[src/rtl/priority_request_arbiter.sv]
// Priority request arbiter: sticky pending capture, enable masking, fixed
// priority selection (bit 3 highest) and a valid/ready offer of the encoded
// index. A mandatory IDLE bubble follows every accepted offer.
module priority_request_arbiter #(
    parameter int unsigned N_REQ = 4,
    parameter int unsigned IDX_W = 2
) (
    input  logic             clk,
    input  logic             rst_n,
    input  logic [N_REQ-1:0] req_in,
    input  logic [N_REQ-1:0] mask,
    output logic [IDX_W-1:0] grant_idx,
    output logic             grant_valid,
    input  logic             grant_ready,
    output logic [N_REQ-1:0] pending,
    output logic             overflow
);

    // The encoder below is written for exactly four lines.
    if (N_REQ != 4 || IDX_W != 2) begin : g_bad_cfg
        $error("priority_request_arbiter: only N_REQ=4, IDX_W=2 is supported");
    end

    localparam logic ST_IDLE  = 1'b0;
    localparam logic ST_OFFER = 1'b1;

    logic             state_q, state_d;
    logic [N_REQ-1:0] pending_q, pending_d;
    logic [IDX_W-1:0] idx_q, idx_d;
    logic             overflow_q, overflow_d;

    logic             accept;
    logic [N_REQ-1:0] clr;
    logic [N_REQ-1:0] elig;
    logic [IDX_W-1:0] sel_idx;

    // Handshake and the one-hot clear of the serviced bit.
    always_comb begin
        accept = (state_q == ST_OFFER) && grant_ready;
        clr    = '0;
        if (accept) begin
            clr[idx_q] = 1'b1;
        end
    end

    // Sticky pending update; a new request wins over a same-cycle clear.
    always_comb begin
        pending_d  = (pending_q & ~clr) | req_in;
        overflow_d = |(req_in & pending_q & ~clr);
    end

    // Highest set eligible bit; only consumed when elig is non-zero.
    always_comb begin
        elig = pending_q & mask;
        if (elig[3]) begin
            sel_idx = 2'd3;
        end else if (elig[2]) begin
            sel_idx = 2'd2;
        end else if (elig[1]) begin
            sel_idx = 2'd1;
        end else begin
            sel_idx = 2'd0;
        end
    end

    // Offer FSM; the index is frozen for the whole OFFER state.
    always_comb begin
        state_d = state_q;
        idx_d   = idx_q;
        case (state_q)
            ST_IDLE: begin
                if (elig != '0) begin
                    idx_d   = sel_idx;
                    state_d = ST_OFFER;
                end
            end
            ST_OFFER: begin
                if (accept) begin
                    state_d = ST_IDLE;
                end
            end
            default: state_d = ST_IDLE;
        endcase
    end

    // State registers with synchronous active-low reset.
    always_ff @(posedge clk) begin
        if (!rst_n) begin
            state_q    <= ST_IDLE;
            pending_q  <= '0;
            idx_q      <= '0;
            overflow_q <= 1'b0;
        end else begin
            state_q    <= state_d;
            pending_q  <= pending_d;
            idx_q      <= idx_d;
            overflow_q <= overflow_d;
        end
    end

    assign grant_valid = (state_q == ST_OFFER);
    assign grant_idx   = idx_q;
    assign pending     = pending_q;
    assign overflow    = overflow_q;

endmodule

[config.mk]
export PLATFORM = asap7
export DESIGN_NAME = priority_request_arbiter
export DESIGN_NICKNAME = d
export VERILOG_FILES = /design/src/rtl/priority_request_arbiter.sv
export SDC_FILE = /design/constraint.sdc
export NUM_CORES = 1
export LEC_CHECK = 0
export BUFFER_PORTS_ARGS = -buffer_cell BUFx2_ASAP7_75t_R
export CAP_MARGIN = 10
export CELL_PAD_IN_SITES_DETAIL_PLACEMENT = 0
export CELL_PAD_IN_SITES_GLOBAL_PLACEMENT = 1
export CORE_ASPECT_RATIO = 0.9
export CORE_MARGIN = 1
export CORE_UTILIZATION = 32
export CORNER = WC
export CTS_CLUSTER_SIZE = 28
export DETAILED_ROUTE_END_ITERATION = 16
export PLACE_DENSITY_LB_ADDON = 0.1
export SETUP_SLACK_MARGIN = 50.0
export SYNTH_ARGS = -nofsm -noshare
export SYNTH_HDL_FRONTEND = slang
export SYNTH_SLANG_ARGS = --single-unit
[constraint.sdc]
# times in ps, capacitances in fF
create_clock -name clk -period 270 [get_ports clk]
set_input_delay 40.5 -clock clk [delete_from_list [all_inputs] [get_ports clk]]
set_output_delay 40.5 -clock clk [all_outputs]
set_load 2 [all_outputs]
# Word level (Yosys, flattened, before mapping)
# Index checks and enable logic that the tools add are counted.
dict set report totals {
  ff_bits 8
  latch_bits 0
  mem_bits_rw 0
  romBits 0
  inputBits 11
  output_inout_bits 8
  elab_cells 27
  memories 0
}
dict set report classes {
  addsub 0
  mul 0
  div_mod_pow 0
  n_lt_le_gt_ge 2
  eq_ne 0
  shifts 0
  n_mux 9
  n_bitwise 7
  n_reduce_logical 5
}
# cell n
set ops {}
lappend ops {{$and 4x4->4} 4}
lappend ops {{$mux 1} 4}
lappend ops {{$mux 2} 2}
lappend ops {{$mux 4} 1}
lappend ops {{$not 4->4} 1}
lappend ops {{$or 4x4->4} 1}
lappend ops {{$reduce_bool 4->1} 1}
lappend ops {{$reduce_or 4->1} 1}
lappend ops {{$lt 2x3->1 const B} 1}
lappend ops {{$demux 1 s2} 1}
lappend ops {{$ge 2x1->1 const B} 1}
lappend ops {{$logic_and 1x1->1} 2}
lappend ops {{$pmux 1 s2} 1}
lappend ops {{$reduce_and 2->1} 1}
lappend ops {{$not 1->1} 1}

# Logic depth before layout (Yosys ltp)
# Gate-level depths: netlist of the first run.
dict set report depth {
  ltp_word 8
  ltp_mapped 5
  depth_no_buf 4
}

# Worst setup path before layout of the first run
# Ideal clock, no wire load.
dict set report synth_timing {
  path_kind {register to register}
  startpoint {register pending_q[1] (netlist: pending[1])}
  endpoint {register state_q (netlist: grant_valid)}
  setup_time_ps 7.9
  arrival_time_ps 286.1
  t_required_ps 262.1
  path_slack_ps -24.0
  path_stages_with_launch 6
  path_buffers 1
  period_less_slack_ps 294.0
  cell_sequence {DFFHQNx1 > INVx4 > AO22x2 > OR3x1 > OA211x2 > BUFx6f}
}
dict set report synth_between {
  elab_chain_cells 4
}
# item line_no
set synth_lines {}
lappend synth_lines {{start, declared} 28} ;# logic [N_REQ-1:0] pending_q, pending_d;
lappend synth_lines {{start signal, assigned} 95} ;# pending_q <= pending_d;
lappend synth_lines {{$and 4x4->4} 54} ;# elig = pending_q & mask;
lappend synth_lines {{$reduce_bool 4->1} 72} ;# if (elig != '0) begin
lappend synth_lines {{$mux 1} 72}
lappend synth_lines {{$pmux 1 s2} 70} ;# case (state_q)
lappend synth_lines {{end signal, assigned} 94} ;# state_q <= state_d;
lappend synth_lines {{end, declared} 27} ;# logic state_q, state_d;
# Every way passes these cells.
# A chain may end at the register's enable or synchronous reset.

# Worst setup path in the final report of the first run
dict set report layout_timing {
  startpoint {register state_q (netlist: grant_valid)}
  endpoint {register overflow_q (netlist: overflow)}
}
dict set report layout_between {
  elab_chain_cells 5
}
# item line_no
set layout_lines {}
lappend layout_lines {{$logic_and 1x1->1} 39} ;# accept = (state_q == ST_OFFER) && grant_ready;
lappend layout_lines {{$mux 4} 41} ;# if (accept) begin
lappend layout_lines {{$not 4->4} 49} ;# overflow_d = |(req_in & pending_q & ~clr);
lappend layout_lines {{$and 4x4->4} 49}
lappend layout_lines {{$reduce_or 4->1} 49}
lappend layout_lines {{end signal, assigned} 97} ;# overflow_q <= overflow_d;
lappend layout_lines {{end, declared} 30} ;# logic overflow_q, overflow_d;
# Every way passes these cells.

==> summary.txt, run 1 <==
STA
  – Max Clk Rate: 3480 MHz
  – PnR worst setup slack: -17.7 ps
  – Fin Clk Skew: 2.68 ps
  – Period utilization: 107%
  – Fin Hold WS: 23.5 ps
  – Slew headroom: 78.9%
  – Final slew viol count: 0
  – Crit path time final: 288 ps
  – # setup viols final: 6
  – Worst Max-Slew Pin Slew: 67.5 ps
  – Post-Route Setup TNS: -38.1 ps
  – Final Hold Fails: 0
  – RSZ-0062 raised after global routing: yes

Synth
  – Post-Syn Instances: 48
  – Synth top area share: 36.8%
  – Largest family of logic cells by synthesized area: compound AO/OA/AOI/OAI gates
  – Syn_nets: 59
  – Leading area contributor after synthesis: DFFHQNx1
  – Compound-gate portion of the synthesized area: 33.6%
  – Post-synthesis adder-cell area fraction: 0%
  – Post-synthesis cell type count: 19
  – Seq/Total Area, Yosys: 36.8%
  – Post-synthesis xor/xnor area fraction: 0%
  – Synth area leaders: DFFHQNx1, OR4x1, AND2x2, AO21x1, AO22x2
  – Warnings from Yosys: 1
  – Simple-Gate Fraction of Synth Area: 14.7%
  – Mean Syn Cell Area: 0.132 sq um
  – Mapped Area: 6.34 sq um
  – Flops & latches, synth: 8

Run status
  – Violated checks: setup timing
  – Status: complete, but fails checks

Routing
  – Post-DRT Antenna Nets: 0
  – Routed wl M3: 59 um
  – DR vias: 572
  – DRT M2 WL: 57 um
  – Routed wire length on M4: 18 um
  – DRT iter0 DRCs: 23
  – DRC viols: 0
  – Avg Vias per Cell: 5.11
  – Routed len/inst: 1.24 um
  – Top sig layer: M5
  – Detailed Route WL: 139 um
  – Pre-Repair DR Iteration Count: 2

Place
  – Cells after DPL: 102
  – IO Port Bufs: 18
  – Post-DP Area: 8.84 sq um
  – Gp weighted congestion: 0.506
  – Dpl hpwl: 111 um

Die
  – Starting Density: 33.7%
  – Die area: 41.6 sq um
  – Core area: 18.8 sq um
  – Io pins: 19
  – Die H: 6.22 um
  – Core Rows: 15
  – Chip Width: 6.69 um

Critical path
  – Nature of the critical path endpoint: register
  – Setup CP Type: reg2reg
  – Flop2flop setup slack: -18 ps
  – Origin of the critical flop-to-flop path: grant_valid
  – Worst-path maximum fanout: 4
  – Capturing point of the worst reg2reg path: overflow
  – Worst reg2reg path depth: 4
  – Critical Path AT: 341 ps
  – Required time worst endpoint: 324 ps
  – Worst setup SP type: register

Pwr
  – Final Total Pwr: 81.4 uW
  – VDD IR max: 2710 uV
  – P per Cell Area: 7830 mW/mm^2
  – Leakage: 138 nW

Cells and area
  – Layout area overhead: 63.9%
  – Final Non-Filler Cells: 112
  – Commonest non-fill, non-tap cells in the layout: BUFx2, BUFx6f, DFFHQNx1
  – Final Instance Area: 10.4 sq um
  – Final Net Count: 95
  – # fillers: 106
  – Antenna cells: 0
  – Share of layout cells above drive strength 1: 68.3%
  – Most common cell after layout, fill and taps aside: BUFx2

Clock tree
  – Clock tree buffer depth: 2
  – Clock slew at reported path FFs: 24 ps
  – # H-tree levels: 1
  – CTS tree: done
  – CTS Buf Count: 3
  – Total clock sinks: 8
  – Root Driver: BUFx2
  – Worst-skew pair later-pin latency: 55 ps
  – CTS Hold Buffers Added: 0

Global route
  – Largest net degree at the start of global routing: 8
  – First-pass GRT wire length: 241 um
  – Gr ovfl total: 0
  – Vias in the first global route: 566
  – Gr usage total: 4.92%

Min path
  – Hold wc startpoint: req_in[0]
  – Worst Hold Class: in2reg
  – Hold Crit Endpoint: pending[0]
  – Hold path depth: 2

Flow run
  – Max Cap Viol: 0
-- power by group --
group | switching (mW) | internal [mW] | leakage [nW] | total (mW)
sequential | 0.00209 | 0.0306 | 23.2 | 0.0327
clock | 0.00942 | 0.00884 | 2.83 | 0.0183
combinational | 0.0119 | 0.0184 | 112 | 0.0304
total | 0.0234 | 0.0578 | 138 | 0.0814
-- timing repair --
action,CTS,global route
setup buffers,5,2
pin swaps,7,6
endpoints found under the setup margin,15,16
resized for setup,22,3
-- critical path: stages, from the launching register on --
cell and delay (ps):
DFFHQNx1 83, BUFx3 39, OR4x1 63, AO33x2 63, OA21x2 38
-- stage by stage --
| stage | util [%] | setup WS [ps] |
|---|---|---|
| final | 55.3 | -17.7 |
| after floorplan | - | -18.4 |
| after CTS | 54.0 | -15.3 |
| after global routing | 55.3 | -22.9 |
| after detailed placement | 47.0 | -16.1 |
| after global placement | 47.0 | -17.4 |
-- sequential cells by signal, indices dropped and copies added (netlist names) --
| name | cells |
|---|---|
| grant_idx | 2 |
| grant_valid | 1 |
| overflow | 1 |
| pending | 4 |
-- routing by layer --
metal  track usage [%]  vias up
M7                   0        -
M4                4.17        7
M2                9.37      292
M5                1.66        0
M3                9.10       36
M1                   -      237
M6                   0        0
-- synthesized netlist by cell type --
master and n:
DFFHQNx1 8, AND2x2 4, AO21x1 4, INVx1 4
OR4x1 4, INVx2 3, INVx3 3, AO22x2 2
AO33x2 2, AOI21x1 2, BUFx6f 2, OA211x2 2
OA21x2 2, AO211x2 1, AOI211x1 1, INVx4 1
NAND2x1 1, OAI21x1 1, OR3x1 1
-- kinds of logic (layout without fill, tap and decap cells) --
family                 after synthesis  count (layout)
buffers and inverters               13              47
AO/OA/AOI/OAI                       17              17
flip-flops                           8               8
AND/OR/NAND/NOR                     10              10
-- area by class of cell --
class                   count  area, sq um  area share [%]
inverters                  11        0.671            6.45
repair buffers             33         3.24            31.1
well taps                  30        0.875            8.42
multi-input cells          27         3.06            29.5
clock buffers               3        0.219            2.10
flip-flops and latches      8         2.33            22.4
-- worst max-delay path by stage --
| stage | startpoint | to | slack (ps) | cells past startpoint |
|---|---|---|---|---|
| 2_1_floorplan | pending[1] | grant_valid | -18 | 5 |
| 3_3_place_gp | grant_idx[1] | overflow | -17 | 4 |
| 3_5_place_dp | grant_idx[1] | overflow | -16 | 4 |
| 4_1_cts | grant_idx[1] | overflow | -15 | 4 |
| 5_1_grt | grant_valid | overflow | -23 | 4 |
| 6_report | grant_valid | overflow | -18 | 4 |
Note: power is estimated with default switching activity, not from simulation.
==> run 2, diff against run 1 <==
--- a/config.mk
+++ b/config.mk
@@ -11,11 +11,12 @@
 export CELL_PAD_IN_SITES_GLOBAL_PLACEMENT = 1
 export CORE_ASPECT_RATIO = 0.9
 export CORE_MARGIN = 1
-export CORE_UTILIZATION = 32
+export CORE_UTILIZATION = 35
 export CORNER = WC
 export CTS_CLUSTER_SIZE = 28
 export DETAILED_ROUTE_END_ITERATION = 16
 export PLACE_DENSITY_LB_ADDON = 0.1
+export REMOVE_ABC_BUFFERS = 1
 export SETUP_SLACK_MARGIN = 50.0
 export SYNTH_ARGS = -nofsm -noshare
 export SYNTH_HDL_FRONTEND = slang
==> constraint.sdc (replaced) <==
# times in ps, capacitances in fF
create_clock -name clk -period 285 [get_ports clk]
set_input_delay 42.75 -clock clk [delete_from_list [all_inputs] [get_ports clk]]
set_output_delay 42.75 -clock clk [all_outputs]
set_load 2 [all_outputs]
==> summary.txt, run 2 (synthesis results as in run 1) <==
Place
  – IO Port Bufs: 18 (unchanged)
  – Dpl hpwl: 105 um (was 111 um)
  – Gp weighted congestion: 0.507 (was 0.506)
  – Post-DP Area: 8.56 sq um (was 8.84 sq um)

Cells and area
  – Final Instance Area: 10.0 sq um (was 10.4 sq um)
  – Most common cell after layout, fill and taps aside: BUFx2 (unchanged)
  – Max reg flops: 4 (unchanged)
  – Antenna cells: 0 (unchanged)
  – Layout area overhead: 58.4% (was 63.9%)
  – Final Net Count: 94 (was 95)
  – Share of layout cells above drive strength 1: 67.9% (was 68.3%)
  – Commonest non-fill, non-tap cells in the layout: BUFx2, DFFHQNx1, BUFx6f, BUFx3 (was BUFx2, BUFx6f, DFFHQNx1)
  – # fillers: 100 (was 106)

Die
  – Chip Width: 6.49 um (was 6.69 um)
  – Die H: 6.04 um (was 6.22 um)
  – Io pins: 19 (unchanged)
  – Core Rows: 14 (was 15)
  – Die area: 39.2 sq um (was 41.6 sq um)
  – Core area: 16.7 sq um (was 18.8 sq um)
  – Starting Density: 37.9% (was 33.7%)

STA
  – Worst Max-Slew Pin Slew: 68.8 ps (was 67.5 ps)
  – Fin Clk Skew: 3.37 ps (was 2.68 ps)
  – RSZ-0062 raised after global routing: yes (unchanged)
  – Crit path time final: 286 ps (was 288 ps)
  – Final slew viol count: 0 (unchanged)
  – Slew headroom: 78.5% (was 78.9%)
  – Period utilization: 100% (was 107%)
  – Final Hold Fails: 0 (unchanged)
  – Max Clk Rate: 3490 MHz (was 3480 MHz)
  – Post-Route Setup TNS: -1.29 ps (was -38.1 ps)
  – PnR worst setup slack: -1.29 ps (was -17.7 ps)
  – # setup viols final: 1 (was 6)
  – Fin Hold WS: 25.6 ps (was 23.5 ps)

Pwr
  – Gate power share: 36.5% (was 37.4%)
  – Sw frac: 28.6% (was 28.8%)
  – Power Internal: 53.6 uW (was 57.8 uW)
  – Clock group share of total power: 22.3% (was 22.4%)
  – Leakage: 130 nW (was 138 nW)
  – P per Cell Area: 7500 mW/mm^2 (was 7830 mW/mm^2)
  – VDD IR max: 1900 uV (was 2710 uV)
  – Flop pwr share: 41.1% (was 40.2%)
  – P_sw: 21.6 uW (was 23.4 uW)

Routing
  – DRC viols: 0 (unchanged)
  – DR vias: 560 (was 572)
  – Avg Vias per Cell: 5.14 (was 5.11)
  – Routed len/inst: 1.24 um (about the same)
  – Detailed Route WL: 135 um (was 139 um)
  – Pre-Repair DR Iteration Count: 3 (was 2)
  – DRT iter0 DRCs: 17 (was 23)
  – Post-DRT Antenna Nets: 0 (unchanged)

Run status
  – Status: complete, but fails checks (unchanged)
  – Violated checks: setup timing (unchanged)

Clock tree
  – Root Driver: BUFx2 (unchanged)
  – Clock tree buffer depth: 2 (unchanged)
  – # H-tree levels: 1 (unchanged)
  – CTS tree: done (unchanged)
  – CTS Buf Count: 3 (unchanged)
  – Total clock sinks: 8 (unchanged)
  – Clock slew at reported path FFs: 24 ps (about the same)
  – Worst-skew pair later-pin latency: 55 ps (about the same)
  – CTS Hold Buffers Added: 0 (unchanged)

Min path
  – Worst Hold Class: in2reg (unchanged)

Global route
  – Gr ovfl total: 0 (unchanged)
  – Vias in the first global route: 576 (was 566)
  – First-pass GRT wire length: 235 um (was 241 um)
  – Gr usage total: 4.77% (was 4.92%)
  – Largest net degree at the start of global routing: 8 (unchanged)

Critical path
  – Setup CP Type: reg2reg (unchanged)
  – Worst setup SP type: register (unchanged)
  – Nature of the critical path endpoint: register (unchanged)
  – Critical Path AT: 337 ps (was 341 ps)
  – Worst-path maximum fanout: 5 (was 4)
  – Required time worst endpoint: 336 ps (was 324 ps)

Flow run
  – Max Cap Viol: 0 (unchanged)
==> run 2: cell count changes in the layout (fill, tap and decap cells not counted), sizes merged <==
cell	previous run	this run
BUF	36	35
==> run 2: power by group through the flow <==
stage               sequential (mW)  combinational [mW]  clock (mW)
finish                       0.0310              0.0275      0.0168
global route                 0.0311              0.0288      0.0178
CTS                          0.0310              0.0268      0.0169
detailed placement           0.0321              0.0209           0
global placement             0.0321              0.0210           0
floorplan                    0.0324              0.0123           0
==> run 2: layout make-up <==
class / count / area, sq um / area share (%)
Multi-Input combinational cell: 27 / 3.06 / 30.5
Timing Repair Buffer: 32 / 2.95 / 29.3
Sequential cell: 8 / 2.33 / 23.2
Tap cell: 28 / 0.816 / 8.13
Inverter: 11 / 0.671 / 6.68
Clock buffer: 3 / 0.219 / 2.18
==> run 2: worst paths after layout <==
check                    start            to  slack, ps  cells after the start
hold reg to reg   grant_idx[1]  grant_idx[1]        114                      2
hold / removal       req_in[0]    pending[0]         26                      2
setup / recovery   grant_valid      overflow         -1                      4
setup reg to reg   grant_valid      overflow         -1                      4
==> run 2: what timing repair did <==
| action | in CTS | in global routing |
|---|---|---|
| resized for setup | 15 | 4 |
| pin swaps | 11 | 4 |
| endpoints found under the setup margin | 15 | 15 |
| setup buffers | 9 | 0 |
==> run 2: critical path: stages, from the launching register on <==
cell	delay, ps
DFFHQNx1	81
BUFx3	40
OR4x1	63
AO33x2	61
OA21x2	38
==> run 2: metrics by stage <==
| stage | total power, mW | setup WS (ps) | cells | util, % |
|---|---|---|---|---|
| finish | 0.0753 | -1.29 | 109 | 60.0 |
| global route | 0.0778 | -5.98 | 109 | 60.0 |
| CTS | 0.0747 | -0.313 | 109 | 59.1 |
| detailed placement | 0.0530 | -1.41 | 97 | 51.1 |
| global placement | 0.0532 | -2.55 | 97 | 51.1 |
| floorplan | 0.0448 | -5.88 | 46 | - |
==> run 2: per-layer routing <==
layer | global-route usage (%) | vias to the layer above | wire [um] | share of wire [%]
M5 | 2.16 | 0 | 8 | 5.9
M7 | 0 | - | 0 | 0
M4 | 2.25 | 12 | 11 | 8.1
M1 | - | 235 | - | -
M6 | 0 | 0 | 0 | 0
M3 | 8.51 | 38 | 59 | 44
M2 | 10.5 | 275 | 56 | 41
==> run 3, diff against run 2 <==
--- a/config.mk
+++ b/config.mk
@@ -6,13 +6,13 @@
 export NUM_CORES = 1
 export LEC_CHECK = 0
 export BUFFER_PORTS_ARGS = -buffer_cell BUFx2_ASAP7_75t_R
-export CAP_MARGIN = 10
+export CAP_MARGIN = 20
 export CELL_PAD_IN_SITES_DETAIL_PLACEMENT = 0
 export CELL_PAD_IN_SITES_GLOBAL_PLACEMENT = 1
-export CORE_ASPECT_RATIO = 0.9
 export CORE_MARGIN = 1
 export CORE_UTILIZATION = 35
 export CORNER = WC
+export CTS_BUF_LIST = BUFx4_ASAP7_75t_R BUFx8_ASAP7_75t_R
 export CTS_CLUSTER_SIZE = 28
 export DETAILED_ROUTE_END_ITERATION = 16
 export PLACE_DENSITY_LB_ADDON = 0.1
==> summary.txt, run 3 (synthesis results as in run 1) <==
STA
  – Worst Max-Slew Pin Slew: 76.0 ps (was 68.8 ps)
  – Max Clk Rate: 3450 MHz (was 3490 MHz)
  – # setup viols final: 2 (was 1)
  – RSZ-0062 raised after global routing: yes (unchanged)
  – Final Hold Fails: 0 (unchanged)
  – Slew headroom: 76.3% (was 78.5%)
  – Crit path time final: 290 ps (was 286 ps)
  – Period utilization: 102% (was 100%)
  – PnR worst setup slack: -4.82 ps (was -1.29 ps)
  – Final slew viol count: 0 (unchanged)
  – Fin Hold WS: 16.8 ps (was 25.6 ps)
  – Post-Route Setup TNS: -9.04 ps (was -1.29 ps)
  – Fin Clk Skew: 1.98 ps (was 3.37 ps)

Die
  – Core area: 17.1 sq um (was 16.7 sq um)
  – Die area: 39.1 sq um (was 39.2 sq um)
  – Starting Density: 37.2% (was 37.9%)
  – Chip Width: 6.26 um (was 6.49 um)
  – Die H: 6.26 um (was 6.04 um)
  – Core Rows: 15 (was 14)
  – Io pins: 19 (unchanged)

Critical path
  – Worst setup SP type: register (unchanged)
  – Critical Path AT: 352 ps (was 337 ps)
  – Worst-path maximum fanout: 4 (was 5)
  – Required time worst endpoint: 347 ps (was 336 ps)
  – Nature of the critical path endpoint: register (unchanged)
  – Setup CP Type: reg2reg (unchanged)

Cells and area
  – Final Util: 60.3% (was 60.0%)
  – Share of layout cells above drive strength 1: 68.3% (was 67.9%)
  – FF+latch area: 2.33 sq um (unchanged)
  – Final Net Count: 95 (was 94)
  – Max reg flops: 4 (unchanged)
  – Final Instance Area: 10.3 sq um (was 10.0 sq um)
  – # fillers: 99 (was 100)
  – Most common cell after layout, fill and taps aside: BUFx2 (unchanged)
  – Antenna cells: 0 (unchanged)
  – Commonest non-fill, non-tap cells in the layout: BUFx2, DFFHQNx1, BUFx6f (was BUFx2, DFFHQNx1, BUFx6f, BUFx3)
  – Multi-input logic area: 3.06 sq um (unchanged)
  – Layout area overhead: 62.1% (was 58.4%)
  – Final Non-Filler Cells: 112 (was 109)

Global route
  – Vias in the first global route: 612 (was 576)
  – First-pass GRT wire length: 230 um (was 235 um)
  – Gr usage total: 4.99% (was 4.77%)
  – Gr ovfl total: 0 (unchanged)
  – Largest net degree at the start of global routing: 8 (unchanged)

Routing
  – Pre-Repair DR Iteration Count: 3 (unchanged)
  – Routed wire length on M4: 10 um (was 11 um)
  – DR vias: 548 (was 560)
  – Routed len/inst: 1.24 um (about the same)
  – Avg Vias per Cell: 4.89 (was 5.14)
  – Routed wl M3: 67 um (was 59 um)
  – DRT iter0 DRCs: 4 (was 17)
  – DRT M2 WL: 50 um (was 56 um)
  – Post-DRT Antenna Nets: 0 (unchanged)
  – Detailed Route WL: 139 um (was 135 um)
  – DRC viols: 0 (unchanged)

Clock tree
  – # H-tree levels: 1 (unchanged)
  – CTS Buf Count: 3 (unchanged)
  – Total clock sinks: 8 (unchanged)
  – CTS tree: done (unchanged)
  – Clock tree buffer depth: 2 (unchanged)
  – Root Driver: BUFx4 (was BUFx2)
  – Clock slew at reported path FFs: 19 ps (was 24 ps)
  – Worst-skew pair later-pin latency: 66 ps (was 55 ps)

Pwr
  – Sw frac: 26.6% (was 28.6%)
  – VDD IR max: 2380 uV (was 1900 uV)
  – P per Cell Area: 8000 mW/mm^2 (was 7500 mW/mm^2)
  – Power Internal: 60.2 uW (was 53.6 uW)
  – Gate power share: 33.1% (was 36.5%)
  – P_sw: 21.9 uW (was 21.6 uW)
  – Flop pwr share: 38.4% (was 41.1%)
  – Clock group share of total power: 28.5% (was 22.3%)
  – Leakage: 133 nW (was 130 nW)

Min path
  – Worst Hold Class: in2reg (unchanged)

Run status
  – Violated checks: setup timing (unchanged)
  – Status: complete, but fails checks (unchanged)

Flow run
  – Max Cap Viol: 0 (unchanged)

Place
  – Gp weighted congestion: 0.491 (was 0.507)
  – IO Port Bufs: 18 (unchanged)
  – Post-DP Area: 8.53 sq um (was 8.56 sq um)
  – Dpl hpwl: 106 um (was 105 um)
  – Cells after DPL: 98 (was 97)
[run 3: cell count changes in the layout (fill, tap and decap cells not counted), sizes merged]
cell,previous run,this run
BUF,35,36
[run 3: metrics by stage]
step / setup slack (ps) / total power, mW
after floorplan: -5.88 / 0.0448
after global placement: -6.39 / 0.0523
after detailed placement: -2.96 / 0.0522
after CTS: -2.42 / 0.0811
after global routing: -12.4 / 0.0847
final: -4.82 / 0.0822
[run 3: power groups by stage]
stage	combinational (mW)	sequential [mW]	clock (mW)
6_report	0.0272	0.0316	0.0234
3_5_place_dp	0.0198	0.0324	0
4_1_cts	0.0261	0.0315	0.0235
2_1_floorplan	0.0123	0.0324	0
3_3_place_gp	0.0199	0.0324	0
5_1_grt	0.0286	0.0317	0.0244
[run 3: worst max-delay path, stage by stage, from the launching register on]
cell,delay (ps)
DFFHQNx1,102
INVx3,23
OR4x1,62
AO33x2,62
OA21x2,37
[run 3: routing by layer]
metal | vias to the layer above | share of wire, % | global-route usage [%]
M1 | 237 | - | -
M2 | 269 | 36 | 8.83
M3 | 26 | 48 | 9.66
M4 | 16 | 7.2 | 3.24
M5 | 0 | 7.9 | 2.97
M6 | 0 | 0 | 0
M7 | - | 0 | 0
[run 3: final timing paths]
check,from,endpoint,slack [ps],cells after the start
hold / removal,req_in[0],pending[0],17,2
hold reg to reg,grant_idx[1],grant_idx[1],120,2
setup / recovery,grant_idx[0],overflow,-5,4
setup reg to reg,grant_idx[0],overflow,-5,4
[run 3: layout make-up]
type / instances / area share, %
tap: 30 / 8.51
clock buffer: 3 / 2.98
timing repair buffer: 33 / 29.6
multi-input combinational: 27 / 29.8
sequential: 8 / 22.7
inverter: 11 / 6.38
[run 3: repair_timing]
| action | 4_1_cts | 5_1_grt |
|---|---|---|
| setup buffers | 9 | 2 |
| pin swaps | 7 | 5 |
| endpoints found under the setup margin | 15 | 16 |
| resized for setup | 17 | 4 |
| hold buffers | 0 | 0 |
